<file path="config.mk">
export PLATFORM = asap7
export DESIGN_NAME = vga_stream_out
export DESIGN_NICKNAME = d
export VERILOG_FILES = /design/src/rtl/vga_timing_pkg.sv /design/src/rtl/vga_timing_counter.sv /design/src/rtl/vga_stream_out.sv
export SDC_FILE = /design/constraint.sdc
export NUM_CORES = 1
export LEC_CHECK = 0
export BUFFER_PORTS_ARGS = -buffer_cell BUFx2_ASAP7_75t_R
export CAP_MARGIN = 20
export CORE_ASPECT_RATIO = 1.25
export CORE_MARGIN = 1
export CORE_UTILIZATION = 55
export CORNER = BC
export DETAILED_ROUTE_END_ITERATION = 8
export PLACE_DENSITY = 0.79
export SLEW_MARGIN = 20
export SYNTH_ARGS = -nofsm -noshare
export SYNTH_HDL_FRONTEND = slang
export SYNTH_HIERARCHICAL = 1
export SYNTH_MINIMUM_KEEP_SIZE = 0
export SYNTH_SLANG_ARGS = --single-unit
</file>
<file path="constraint.sdc">
# times in ps, capacitances in fF
create_clock -name clk_clk -period 310 [get_ports clk_clk]
set_input_delay 62 -clock clk_clk [delete_from_list [all_inputs] [get_ports clk_clk]]
set_output_delay 62 -clock clk_clk [all_outputs]
set_load 2 [all_outputs]
</file>
<file path="src/rtl/vga_timing_pkg.sv">
// Default 640x480@60 VGA timing constants and the stream FSM state type
// shared by vga_stream_out and its timing counter.
package vga_timing_pkg;

  localparam int CNT_W = 10;

  localparam int H_ACTIVE_DEF = 640;
  localparam int H_FP_DEF     = 16;
  localparam int H_SYNC_DEF   = 96;
  localparam int H_BP_DEF     = 48;
  localparam int V_ACTIVE_DEF = 480;
  localparam int V_FP_DEF     = 10;
  localparam int V_SYNC_DEF   = 2;
  localparam int V_BP_DEF     = 33;

  function automatic int line_total(input int active, input int fp, input int sync,
                                    input int bp);
    return active + fp + sync + bp;
  endfunction

  localparam int H_TOTAL_DEF      = line_total(H_ACTIVE_DEF, H_FP_DEF, H_SYNC_DEF, H_BP_DEF);
  localparam int V_TOTAL_DEF      = line_total(V_ACTIVE_DEF, V_FP_DEF, V_SYNC_DEF, V_BP_DEF);
  localparam int H_SYNC_START_DEF = H_ACTIVE_DEF + H_FP_DEF;
  localparam int H_SYNC_END_DEF   = H_SYNC_START_DEF + H_SYNC_DEF;
  localparam int V_SYNC_START_DEF = V_ACTIVE_DEF + V_FP_DEF;
  localparam int V_SYNC_END_DEF   = V_SYNC_START_DEF + V_SYNC_DEF;

  typedef enum logic {
    WAIT = 1'b0,
    RUN  = 1'b1
  } state_e;

endpackage

</file>
<file path="src/rtl/vga_timing_counter.sv">
// Free-running horizontal/vertical raster counters with combinational
// active-area, sync and frame-origin decodes.
module vga_timing_counter
  import vga_timing_pkg::*;
#(
  parameter int H_ACTIVE = H_ACTIVE_DEF,
  parameter int H_FP     = H_FP_DEF,
  parameter int H_SYNC   = H_SYNC_DEF,
  parameter int H_BP     = H_BP_DEF,
  parameter int V_ACTIVE = V_ACTIVE_DEF,
  parameter int V_FP     = V_FP_DEF,
  parameter int V_SYNC   = V_SYNC_DEF,
  parameter int V_BP     = V_BP_DEF
) (
  input  logic             clk_i,
  input  logic             rst_ni,
  output logic [CNT_W-1:0] h_cnt_o,
  output logic [CNT_W-1:0] v_cnt_o,
  output logic             active_o,
  output logic             hs_n_o,
  output logic             vs_n_o,
  output logic             frame_start_o
);

  localparam logic [CNT_W-1:0] H_MAX    = CNT_W'(line_total(H_ACTIVE, H_FP, H_SYNC, H_BP) - 1);
  localparam logic [CNT_W-1:0] V_MAX    = CNT_W'(line_total(V_ACTIVE, V_FP, V_SYNC, V_BP) - 1);
  localparam logic [CNT_W-1:0] H_ACT    = CNT_W'(H_ACTIVE);
  localparam logic [CNT_W-1:0] V_ACT    = CNT_W'(V_ACTIVE);
  localparam logic [CNT_W-1:0] HS_START = CNT_W'(H_ACTIVE + H_FP);
  localparam logic [CNT_W-1:0] HS_END   = CNT_W'(H_ACTIVE + H_FP + H_SYNC);
  localparam logic [CNT_W-1:0] VS_START = CNT_W'(V_ACTIVE + V_FP);
  localparam logic [CNT_W-1:0] VS_END   = CNT_W'(V_ACTIVE + V_FP + V_SYNC);

  logic [CNT_W-1:0] h_cnt_q, h_cnt_d;
  logic [CNT_W-1:0] v_cnt_q, v_cnt_d;
  logic             h_wrap;

  always_comb begin
    h_wrap  = (h_cnt_q == H_MAX);
    h_cnt_d = h_wrap ? '0 : h_cnt_q + 1'b1;
    v_cnt_d = v_cnt_q;
    if (h_wrap) begin
      v_cnt_d = (v_cnt_q == V_MAX) ? '0 : v_cnt_q + 1'b1;
    end
  end

  always_ff @(posedge clk_i or negedge rst_ni) begin
    if (!rst_ni) begin
      h_cnt_q <= '0;
      v_cnt_q <= '0;
    end else begin
      h_cnt_q <= h_cnt_d;
      v_cnt_q <= v_cnt_d;
    end
  end

  assign h_cnt_o       = h_cnt_q;
  assign v_cnt_o       = v_cnt_q;
  assign active_o      = (h_cnt_q < H_ACT) && (v_cnt_q < V_ACT);
  assign hs_n_o        = !((h_cnt_q >= HS_START) && (h_cnt_q < HS_END));
  assign vs_n_o        = !((v_cnt_q >= VS_START) && (v_cnt_q < VS_END));
  assign frame_start_o = (h_cnt_q == '0) && (v_cnt_q == '0);

endmodule

</file>
<file path="src/rtl/vga_stream_out.sv">
// Avalon-ST 12-bit RGB pixel stream to VGA conduit: locks to sop at the raster
// origin, blanks any frame with underflow or framing errors and relocks next frame.
module vga_stream_out
  import vga_timing_pkg::*;
#(
  parameter int H_ACTIVE = H_ACTIVE_DEF,
  parameter int H_FP     = H_FP_DEF,
  parameter int H_SYNC   = H_SYNC_DEF,
  parameter int H_BP     = H_BP_DEF,
  parameter int V_ACTIVE = V_ACTIVE_DEF,
  parameter int V_FP     = V_FP_DEF,
  parameter int V_SYNC   = V_SYNC_DEF,
  parameter int V_BP     = V_BP_DEF
) (
  input  logic        clk_clk,
  input  logic        reset_reset_n,
  input  logic [11:0] in_data,
  input  logic        in_valid,
  input  logic        in_sop,
  input  logic        in_eop,
  output logic        in_ready,
  output logic        vga_out_CLK,
  output logic        vga_out_HS,
  output logic        vga_out_VS,
  output logic        vga_out_BLANK,
  output logic        vga_out_SYNC,
  output logic [3:0]  vga_out_R,
  output logic [3:0]  vga_out_G,
  output logic [3:0]  vga_out_B,
  input  logic        stat_clear,
  output logic        stat_underflow,
  output logic        stat_frame_err,
  output logic        frame_start
);

  localparam logic [CNT_W-1:0] H_LAST = CNT_W'(H_ACTIVE - 1);
  localparam logic [CNT_W-1:0] V_LAST = CNT_W'(V_ACTIVE - 1);

  logic [CNT_W-1:0] h_cnt, v_cnt;
  logic             active, hs_n, vs_n, origin, last;

  vga_timing_counter #(
    .H_ACTIVE (H_ACTIVE), .H_FP (H_FP), .H_SYNC (H_SYNC), .H_BP (H_BP),
    .V_ACTIVE (V_ACTIVE), .V_FP (V_FP), .V_SYNC (V_SYNC), .V_BP (V_BP)
  ) u_timing (
    .clk_i         (clk_clk),
    .rst_ni        (reset_reset_n),
    .h_cnt_o       (h_cnt),
    .v_cnt_o       (v_cnt),
    .active_o      (active),
    .hs_n_o        (hs_n),
    .vs_n_o        (vs_n),
    .frame_start_o (origin)
  );

  assign last = (h_cnt == H_LAST) && (v_cnt == V_LAST);

  state_e      state_q, state_d;
  logic        ready, show, uf_set, fe_set;
  logic        hs_q, vs_q, blank_q, fs_q;
  logic        uf_q, uf_d, fe_q, fe_d;
  logic [11:0] rgb_q, rgb_d;

  // In WAIT a sop is held off until the origin so it lines up with (0,0);
  // anything else is drained. In RUN the stream is consumed only when visible.
  always_comb begin
    state_d = state_q;
    ready   = 1'b0;
    show    = 1'b0;
    uf_set  = 1'b0;
    fe_set  = 1'b0;
    unique case (state_q)
      WAIT: begin
        ready = origin | ~in_sop;
        if (origin && in_valid && in_sop) begin
          show    = 1'b1;
          state_d = RUN;
        end
      end
      RUN: begin
        ready = active;
        if (active) begin
          if (!in_valid) begin
            uf_set  = 1'b1;
            state_d = WAIT;
          end else if ((in_sop && !origin) || (in_eop != last)) begin
            fe_set  = 1'b1;
            state_d = WAIT;
          end else begin
            show = 1'b1;
          end
        end
      end
      default: state_d = WAIT;
    endcase
  end

  assign rgb_d = show ? in_data : 12'h000;
  assign uf_d  = uf_set | (uf_q & ~stat_clear);
  assign fe_d  = fe_set | (fe_q & ~stat_clear);

  always_ff @(posedge clk_clk or negedge reset_reset_n) begin
    if (!reset_reset_n) begin
      state_q <= WAIT;
      hs_q    <= 1'b1;
      vs_q    <= 1'b1;
      blank_q <= 1'b0;
      rgb_q   <= 12'h000;
      uf_q    <= 1'b0;
      fe_q    <= 1'b0;
      fs_q    <= 1'b0;
    end else begin
      state_q <= state_d;
      hs_q    <= hs_n;
      vs_q    <= vs_n;
      blank_q <= active;
      rgb_q   <= rgb_d;
      uf_q    <= uf_d;
      fe_q    <= fe_d;
      fs_q    <= origin;
    end
  end

  // Gated by reset so the source sees no handshake while the block is held.
  assign in_ready       = ready & reset_reset_n;
  assign vga_out_CLK    = ~clk_clk;
  assign vga_out_HS     = hs_q;
  assign vga_out_VS     = vs_q;
  assign vga_out_BLANK  = blank_q;
  assign vga_out_SYNC   = 1'b0;
  assign vga_out_R      = rgb_q[11:8];
  assign vga_out_G      = rgb_q[7:4];
  assign vga_out_B      = rgb_q[3:0];
  assign stat_underflow = uf_q;
  assign stat_frame_err = fe_q;
  assign frame_start    = fs_q;

endmodule

</file>
==> results.json, run 1 <==
{
  "status": "completed",
  "grtUsageTotal_pct": 7.53,
  "core.rowCount": 30,
  "whs_ps": 32.3,
  "endpoint": "in_ready",
  "area_growth_pct": 20.4,
  "diodes": 0,
  "gp_congestion": 0.522,
  "core_area_um2": 53.8,
  "wl_m2_um": 187,
  "combPwrFrac_pct": 7.9,
  "path_clk_slew_ps": 28,
  "r2r_slack_ps": 47,
  "drtAntennaViolNets": 0,
  "synth_seq_cells": 39,
  "synth.distinct_cells": 37,
  "die_w_um": 8.69,
  "nNetsFinal": 306,
  "vias": 2021,
  "synth_top_cell_by_area": "DFFASRHQNx1",
  "rsz0062_at_grt": "false",
  "maxSlewViolCount": 0,
  "p_sw_share_pct": 35.8,
  "drt_wl_total_um": 513,
  "worst-setup-path-type": "reg2out",
  "finalSetupViolCount": 0,
  "globalRouteOverflowTotal": 0,
  "worstSetupStartpointType": "flip-flop",
  "r2r.worst_path.cells": 8,
  "ys.warnings.count": 33,
  "grt_pass1_vias": 2002,
  "pin_count": 39,
  "wire_per_inst_um": 1.47,
  "hold_depth": 2,
  "drc_errors": 0,
  "dp_hpwl_um": 397,
  "hold_viol_final": 0,
  "nFillCells": 275,
  "power.leakage_nw": 18.6,
  "finClkSkew_ps": 3.86,
  "final_common_cell": "INVx1",
  "worstSkewPairLatency_ps": 39,
  "syn_area_per_cell_um2": 0.146,
  "end_kind": "primary output",
  "ir_worst_vdd_uv": 2080,
  "placed_cells": 339,
  "rr_endpoint": "rgb_q[6]",
  "power_frac_clock_pct": 43.9,
  "yosysSeqAreaShare_pct": 48.1,
  "cts_tree": "built",
  "numCtsBuffers": 5,
  "cts_max_level": 2,
  "syn_inst": 210,
  "stdcell_count": 349,
  "hold_path_class": "in2reg",
  "min_period_ps": 302,
  "drt_iter0_markers": 92,
  "slew_headroom_pct": 70.3,
  "critPathMaxFanout": 6,
  "synth_top_area_share_pct": 48.1,
  "p_switching_w": 0.0000823,
  "routed-wl-m4_um": 39,
  "cp_data_required_time_ps": 248,
  "yosys-top-cells-area": "DFFASRHQNx1 48%, INVx1 7.4%, AND2x4 4.7%",
  "grt_pass1_wl_um": 894,
  "worstPathArrival_ps": 241,
  "r2r-start": "u_timing/h_cnt_o[3]",
  "p_per_area_nw_per_um2": 6210,
  "dieArea_um2": 90.0,
  "fmax_mhz": 3310,
  "cts_max_path_buffers": 2,
  "mostFrequentLayoutCells": "53 x INVx1, 42 x BUFx2, 39 x DFFASRHQNx1, 39 x TIEHIx1, 10 x AND2x4",
  "cts_root_buf": "BUFx2",
  "grt_start_max_net_pins": 40,
  "wl_m3_um": 271,
  "synthFlopType": "DFFASRHQNx1",
  "power_frac_seq_pct": 48.2,
  "routed_via_density": 5.79,
  "drv_cap": 0,
  "setup-tns-final_ps": 0,
  "drive_gt1_share_pct": 34.3,
  "p_int_w": 0.000148,
  "syn_area_um2": 30.7,
  "min_period_over_period_pct": 97.6,
  "port_buffers": 37,
  "dr.pass1.iters": 3,
  "tightest_slew_ps": 95.1,
  "synthArstFlopShare_pct": 100,
  "initial_utilization_pct": 57.1,
  "die_y_um": 10.4,
  "worstSetupStartpoint": "u_timing/h_cnt_o[3]"
}
per-stage QoR:
step | worst slack [ps] | cell area, um^2 | util [%] | power [W]
after floorplan | 48.2 | 32.4 | - | 0.000127
after global placement | 43.2 | 36.2 | 67.3 | 0.000142
after detailed placement | 39.2 | 36.2 | 67.3 | 0.000142
after CTS | 1.27 | 37.0 | 68.7 | 0.000231
after global routing | 0.225 | 37.0 | 68.8 | 0.000238
final | 7.50 | 37.0 | 68.8 | 0.000230
how the worst min path moves through the flow:
| stage | start | endpoint | slack (ps) |
|---|---|---|---|
| CTS | in_data[10] | rgb_q[10] | 32 |
| global placement | stat_frame_err | stat_frame_err | 46 |
| floorplan | reset_reset_n | vga_out_HS | 36 |
| finish | in_data[0] | rgb_q[0] | 32 |
| global route | in_data[4] | rgb_q[4] | 30 |
| detailed placement | stat_underflow | stat_underflow | 46 |
flip-flops by register name (all words and copies together), names as in the netlist:
| signal | cells |
|---|---|
| state_q | 1 |
| stat_frame_err | 1 |
| u_timing/v_cnt_o | 10 |
| vga_out_BLANK | 1 |
| rgb_q | 12 |
| u_timing/h_cnt_o | 10 |
| vga_out_HS | 1 |
| frame_start | 1 |
| vga_out_VS | 1 |
| stat_underflow | 1 |
synth_stat cells, drive strengths merged, types with 4 or more instances:
cell type and number:
AND5 5, XNOR2 8, OR4 4, BUF 9, AND4 10, AO21 8
OR3 10, OA21 6, AND2 17, AND3 7, DFFASRHQN 39, OR5 5
OAI21 7, INV 53
layer usage:
metal / global-route usage [%] / part of all wire [%] / vias to the layer above
M7: 0 / 0 / -
M6: 0 / 0 / 0
M5: 2.15 / 3.1 / 0
M4: 2.31 / 7.6 / 21
M3: 16.1 / 53 / 111
M2: 16.1 / 36 / 1098
M1: - / - / 791
cell type report:
cell class              instances  area (um^2)  share of cell area, %
well taps                      60         1.75                   4.73
inverters                      52         2.29                   6.18
clock buffers                   6        0.437                   1.18
repair buffers                 42         3.15                   8.51
clock inverters                 4        0.233                  0.630
multi-input cells             106         12.6                   34.1
flip-flops and latches         39         14.8                   39.9
tie cells                      40         1.75                   4.73
kinds of logic (layout without fill, tap and decap cells):
kind of cell	count (synthesis)	in the layout	share of synthesized area, %
xor+xnor	9	9	4.74
other cells	3	40	0.427
flops	39	39	48.1
simple gates	70	70	26.2
buf+inv	62	104	10.6
compound gates	27	27	9.96
worst max-delay path, stage by stage, from the launching register on:
cell         delay (ps)
DFFASRHQNx1          52
AND4x1               24
AND4x2               26
AND5x1               34
INVx1                13
NAND2x2              17
OA21x2               19
BUFx2                15
power by group through the flow:
stage          Combinational [W]   Clock (W)  Sequential, W
6_report               0.0000181    0.000101       0.000111
2_1_floorplan         0.00000723  0.00000472       0.000115
4_1_cts                0.0000177    0.000102       0.000111
5_1_grt                0.0000194    0.000107       0.000111
3_3_place_gp           0.0000176   0.0000101       0.000115
3_5_place_dp           0.0000177   0.0000101       0.000115
repair_timing:
item | 4_1_cts | 5_1_grt
hold buffers | 0 | 0
hold endpoints to repair | 0 | 0
gates resized for setup | 0 | 1
endpoints found under the setup margin | 1 | 1
setup buffers | 2 | 0
Note: power is estimated with default switching activity, not from simulation.
==> run 2, diff against run 1 <==
- CORE_UTILIZATION: 55 -> 51
- PLACE_DENSITY: 0.79 -> 0.77
- clock period: 310 -> 260 ps (I/O delays scaled with it)
==> run 2 against run 1 <==
  * The run now ends with setup timing unresolved
  * Worst setup slack worse by 10 ps
  * Sequential cell count unchanged
  * First-iteration DRC count shrank 27%
  * Critical endpoint unchanged
==> results.json, run 2 (synthesis gave the netlist of run 1 again) <==
{
  "power.leakage_nw": 22.1,
  "stdcell_count": 373,
  "grt_pass1_wl_um": 933,
  "grt_pass1_vias": 2109,
  "worstSkewPairLatency_ps": 40,
  "r2r.worst_path.cells": 9,
  "setup-tns-final_ps": -2.84,
  "wire_per_inst_um": 1.49,
  "worstPathArrival_ps": 211,
  "dieArea_um2": 95.5,
  "rsz0062_at_grt": "true",
  "hold_path_class": "in2reg",
  "finalSetupViolCount": 1,
  "p_sw_share_pct": 35.1,
  "drive_gt1_share_pct": 40.2,
  "fin_total_pwr_w": 0.000285,
  "tightest_slew_ps": 88.2,
  "diodes": 0,
  "drv_cap": 0,
  "worstSetupStartpointType": "flip-flop",
  "die_w_um": 8.94,
  "core.rowCount": 31,
  "p_per_area_nw_per_um2": 7230,
  "min_period_over_period_pct": 101,
  "cts_max_level": 2,
  "drt_wl_total_um": 555,
  "routed-wl-m4_um": 58,
  "r2r_slack_ps": 7,
  "critPathMaxFanout": 4,
  "dpl_cell_area_um2": 37.5,
  "drc_errors": 0,
  "globalRouteOverflowTotal": 0,
  "routed_via_density": 5.75,
  "die_y_um": 10.7,
  "nNetsFinal": 328,
  "vias": 2145,
  "gp_congestion": 0.505,
  "end_kind": "primary output",
  "seqCellArea_um2": 14.8,
  "drt_iter0_markers": 67,
  "fmax_mhz": 3800,
  "grtUsageTotal_pct": 7.62,
  "path_clk_slew_ps": 29,
  "finClkSkew_ps": 4.12,
  "initial_utilization_pct": 53.1,
  "placed_cells": 354,
  "dp_hpwl_um": 426,
  "cp_top_family": "simple AND/OR/NAND/NOR gates",
  "final_area_um2": 39.4,
  "hold_end": "rgb_q[5]",
  "status": "finished, violations left",
  "cp_slowest_cell": "DFFASRHQNx1",
  "cts_tree": "built",
  "cp_data_required_time_ps": 208,
  "critPathBufInv": 2,
  "wl_m2_um": 186,
  "worst_slack_ps": -2.84,
  "final_common_cell": "INVx1",
  "nFillCells": 321,
  "maxSlewViolCount": 0,
  "p_switching_w": 0.0000999,
  "worst-setup-path-type": "reg2out",
  "p_int_w": 0.000185,
  "cts_root_buf": "BUFx2",
  "critPathMaxStageDelay_ps": 53,
  "hold_start": "in_data[5]",
  "largest_reg_flops": 12,
  "dr.pass1.iters": 3,
  "hold_buffers": 0,
  "core_area_um2": 57.9,
  "pin_count": 39,
  "port_buffers": 37,
  "combPwrFrac_pct": 7.9,
  "power_frac_clock_pct": 45.8,
  "numCtsBuffers": 5,
  "grt_start_max_net_pins": 40,
  "rr_endpoint": "rgb_q[10]",
  "ir_worst_vdd_uv": 1990,
  "slew_headroom_pct": 72.4,
  "min_period_ps": 263,
  "drtAntennaViolNets": 0,
  "power_frac_seq_pct": 46.3,
  "r2r-start": "u_timing/v_cnt_o[7]",
  "crit_chain": "AND3x1 > AND2x2 > AND5x2 > INVx2 > NAND2x2 > OA21x2 > BUFx3",
  "hold_viol_final": 0,
  "top_register": "rgb_q",
  "cts_max_path_buffers": 2,
  "violations": "setup timing",
  "wl_m3_um": 288,
  "final_util_pct": 68.1,
  "mostFrequentLayoutCells": "51 x INVx1, 41 x BUFx2, 39 x DFFASRHQNx1, 39 x TIEHIx1, 29 x BUFx3",
  "hold_depth": 2,
  "multiInputGateArea_um2": 12.9,
  "area_growth_pct": 28.2
}
## run 2: cell count changes in the layout (fill, tap and decap cells not counted)
| cell | before | now |
|---|---|---|
| BUFx4f | 0 | 1 |
| INVx2 | 1 | 2 |
| AND3x1 | 7 | 6 |
| AND5x1 | 3 | 2 |
| AND3x4 | 0 | 1 |
| INVx1 | 53 | 51 |
| AND5x2 | 2 | 3 |
| BUFx2 | 42 | 41 |
| BUFx3 | 6 | 29 |
## run 2: stage by stage
stage / hold WS, ps / worst slack (ps)
floorplan: 26.2 / 3.51
global placement: 45.7 / 15.3
detailed placement: 46.6 / 13.7
CTS: 21.0 / -0.552
global route: 19.3 / -7.53
finish: 21.1 / -2.84
## run 2: per-layer routing
metal | up-vias | global-route usage, % | share of wire [%]
M3 | 133 | 16.8 | 52
M7 | - | 0 | 0
M4 | 24 | 2.37 | 10
M1 | 835 | - | -
M2 | 1153 | 15.4 | 34
M6 | 0 | 0 | 0
M5 | 0 | 2.54 | 3.8
## run 2: worst max path at each step
stage | slack, ps | start | depth (start not counted) | endpoint
global route | -8 | u_timing/v_cnt_o[1] | 7 | in_ready
finish | -3 | u_timing/v_cnt_o[7] | 7 | in_ready
global placement | 15 | u_timing/v_cnt_o[3] | 8 | rgb_q[0]
CTS | -0.6 | u_timing/v_cnt_o[7] | 7 | in_ready
floorplan | 4 | u_timing/v_cnt_o[3] | 10 | rgb_q[10]
detailed placement | 14 | u_timing/v_cnt_o[3] | 8 | rgb_q[0]
## run 2: what timing repair did
item / CTS / global route
gates resized for setup: 5 / 0
endpoints found under the setup margin: 1 / 1
pin swaps: 8 / 1
setup buffers: 10 / 1
## run 2: power by group through the flow
stage | clock network, W | logic [W] | registers (W)
after floorplan | 0.00000563 | 0.00000875 | 0.000137
after global placement | 0.0000121 | 0.0000215 | 0.000137
after detailed placement | 0.0000121 | 0.0000217 | 0.000137
after CTS | 0.000132 | 0.0000223 | 0.000132
after global routing | 0.000140 | 0.0000240 | 0.000132
final | 0.000131 | 0.0000224 | 0.000132
## run 2: final cells by class
| cell class | instances | share of cell area (%) |
|---|---|---|
| clock inverters | 3 | 0.481 |
| multi-input cells | 106 | 32.8 |
| well taps | 62 | 4.59 |
| clock buffers | 7 | 1.41 |
| tie cells | 40 | 4.44 |
| inverters | 52 | 5.85 |
| flip-flops and latches | 39 | 37.5 |
| repair buffers | 64 | 12.9 |
==> run 3, diff against run 2 <==
--- a/config.mk
+++ b/config.mk
@@ -20,2 +20,3 @@
 export SYNTH_MINIMUM_KEEP_SIZE = 0
 export SYNTH_SLANG_ARGS = --single-unit
+export TNS_END_PERCENT = 100
==> constraint.sdc (replaced) <==
# times in ps, capacitances in fF
create_clock -name clk_clk -period 260 [get_ports clk_clk]
set_input_delay 39 -clock clk_clk [delete_from_list [all_inputs] [get_ports clk_clk]]
set_output_delay 39 -clock clk_clk [all_outputs]
set_load 2 [all_outputs]
==> run 3 against run 2 <==
  * The run now ends clean
  * Total power fell by 3.6%
  * Fmax up 4.2%
  * Utilization shrank 1.2 points
  * Sequential cell count did not move
  * Critical path depth did not move
  * Clock-buffer cell count is 1 lower
  * Register-to-register slack better by 2 ps
  * Die area did not move
==> results.json, run 3 (synthesis gave the netlist of run 1 again) <==
{
  "status": "completed",
  "grtUsageTotal_pct": 7.15,
  "top_register": "rgb_q",
  "drv_cap": 0,
  "grt_pass1_vias": 2003,
  "mostFrequentLayoutCells": "52 x INVx1, 42 x BUFx2, 39 x DFFASRHQNx1, 39 x TIEHIx1, 22 x BUFx3",
  "die_y_um": 10.7,
  "finalSetupViolCount": 0,
  "cts_root_buf": "BUFx2",
  "worstPathArrival_ps": 213,
  "hold_path_class": "in2reg",
  "drc_errors": 0,
  "final_common_cell": "INVx1",
  "routed-wl-m4_um": 49,
  "wire_per_inst_um": 1.43,
  "dieArea_um2": 95.5,
  "drive_gt1_share_pct": 38.7,
  "grt_start_max_net_pins": 40,
  "worst-setup-path-type": "reg2out",
  "final_util_pct": 66.9,
  "combPwrFrac_pct": 8.1,
  "drt_wl_total_um": 524,
  "power.leakage_nw": 21.0,
  "grt_pass1_wl_um": 862,
  "dr.pass1.iters": 2,
  "min_period_ps": 252,
  "min_period_over_period_pct": 97.1,
  "worstSkewPairLatency_ps": 40,
  "fin_total_pwr_w": 0.000275,
  "slew_headroom_pct": 71.4,
  "diodes": 0,
  "wl_m3_um": 275,
  "setup-tns-final_ps": 0,
  "globalRouteOverflowTotal": 0,
  "numCtsBuffers": 5,
  "nNetsFinal": 322,
  "critPathMaxFanout": 3,
  "power_frac_seq_pct": 48.1,
  "whs_ps": 8.32,
  "cts_max_path_buffers": 2,
  "p_switching_w": 0.0000982,
  "core.rowCount": 31,
  "wl_m2_um": 177,
  "initial_utilization_pct": 53.1,
  "fmax_mhz": 3960,
  "tightest_slew_ps": 91.4,
  "cts_max_level": 2,
  "gp_congestion": 0.499,
  "core_area_um2": 57.9,
  "end_kind": "primary output",
  "drt_iter0_markers": 54,
  "pin_count": 39,
  "cp_data_required_time_ps": 221,
  "p_int_w": 0.000177,
  "maxSlewViolCount": 0,
  "p_sw_share_pct": 35.7,
  "dp_hpwl_um": 408,
  "vias": 2131,
  "worstSetupStartpointType": "flip-flop",
  "drtAntennaViolNets": 0,
  "routed_via_density": 5.81,
  "hold_viol_final": 0,
  "largest_reg_flops": 12,
  "finClkSkew_ps": 3.49,
  "cts_tree": "built",
  "die_w_um": 8.94,
  "nFillCells": 312,
  "path_clk_slew_ps": 27,
  "p_per_area_nw_per_um2": 7100,
  "area_growth_pct": 25.9,
  "ir_worst_vdd_uv": 2280,
  "rsz0062_at_grt": "false",
  "power_frac_clock_pct": 43.8,
  "port_buffers": 37
}
run 3: cell count changes in the layout (fill, tap and decap cells not counted):
cell / previous run / this run
AND3x4: 1 / 0
BUFx3: 29 / 22
BUFx2: 41 / 42
BUFx4f: 1 / 0
INVx1: 51 / 52
AND3x2: 0 / 1
run 3: final timing paths:
check / from / endpoint / slack (ps) / cells after the start
worst min-delay path: in_data[10] / rgb_q[10] / 8 / 2
worst max-delay path: u_timing/h_cnt_o[3] / in_ready / 8 / 7
worst min register to register: stat_frame_err / stat_frame_err / 46 / 2
worst max register to register: u_timing/h_cnt_o[3] / rgb_q[2] / 9 / 9
min in group asynchronous: reset_reset_n / vga_out_BLANK / 19 / 2
max in group asynchronous: reset_reset_n / vga_out_VS / 199 / 2
run 3: cell type report:
type                    count  area, um^2  share of cell area, %
clock inverters             4       0.233                  0.603
tie cells                  40        1.75                   4.52
repair buffers             58        4.55                   11.8
multi-input cells         106        12.8                   33.1
clock buffers               6       0.437                   1.13
flip-flops and latches     39        14.8                   38.2
well taps                  62        1.81                   4.67
inverters                  52        2.30                   5.96
run 3: power groups by stage:
stage               registers [W]  clock network [W]   logic [W]
floorplan                0.000137         0.00000563  0.00000875
global placement         0.000137          0.0000121   0.0000215
detailed placement       0.000137          0.0000121   0.0000216
CTS                      0.000132           0.000122   0.0000221
global route             0.000132           0.000130   0.0000238
finish                   0.000132           0.000120   0.0000223
run 3: metal layers:
metal  vias up  GRT usage, %  share of wire (%)
M7           -             0                  0
M6           0             0                  0
M5           0          2.63                4.2
M4          22          2.55                9.4
M3         122          15.6                 52
M2        1164          14.1                 34
M1         823             -                  -
run 3: timing repair:
| action | in CTS | in global routing |
|---|---|---|
| hold buffers | 0 | 0 |
| setup buffers | 8 | 3 |
| endpoints found under the hold margin | 0 | 0 |
| endpoints found under the setup margin | 1 | 1 |
| pin swaps | 2 | 1 |
| gates resized for setup | 2 | 1 |
run 3: critical path: stages, from the launching register on:
cell and delay [ps]:
DFFASRHQNx1 47, AND4x1 23, AND4x2 26, AND5x2 29, INVx2 8, NAND2x2 10
OA21x2 15, BUFx2 14
run 3: per-stage QoR:
step | setup WS [ps] | std cells | area (um^2)
floorplan | 3.51 | 247 | 32.4
global placement | 15.2 | 350 | 37.1
detailed placement | 11.6 | 350 | 37.1
CTS | 4.89 | 364 | 38.4
global route | 0.663 | 367 | 38.7
finish | 7.66 | 367 | 38.7
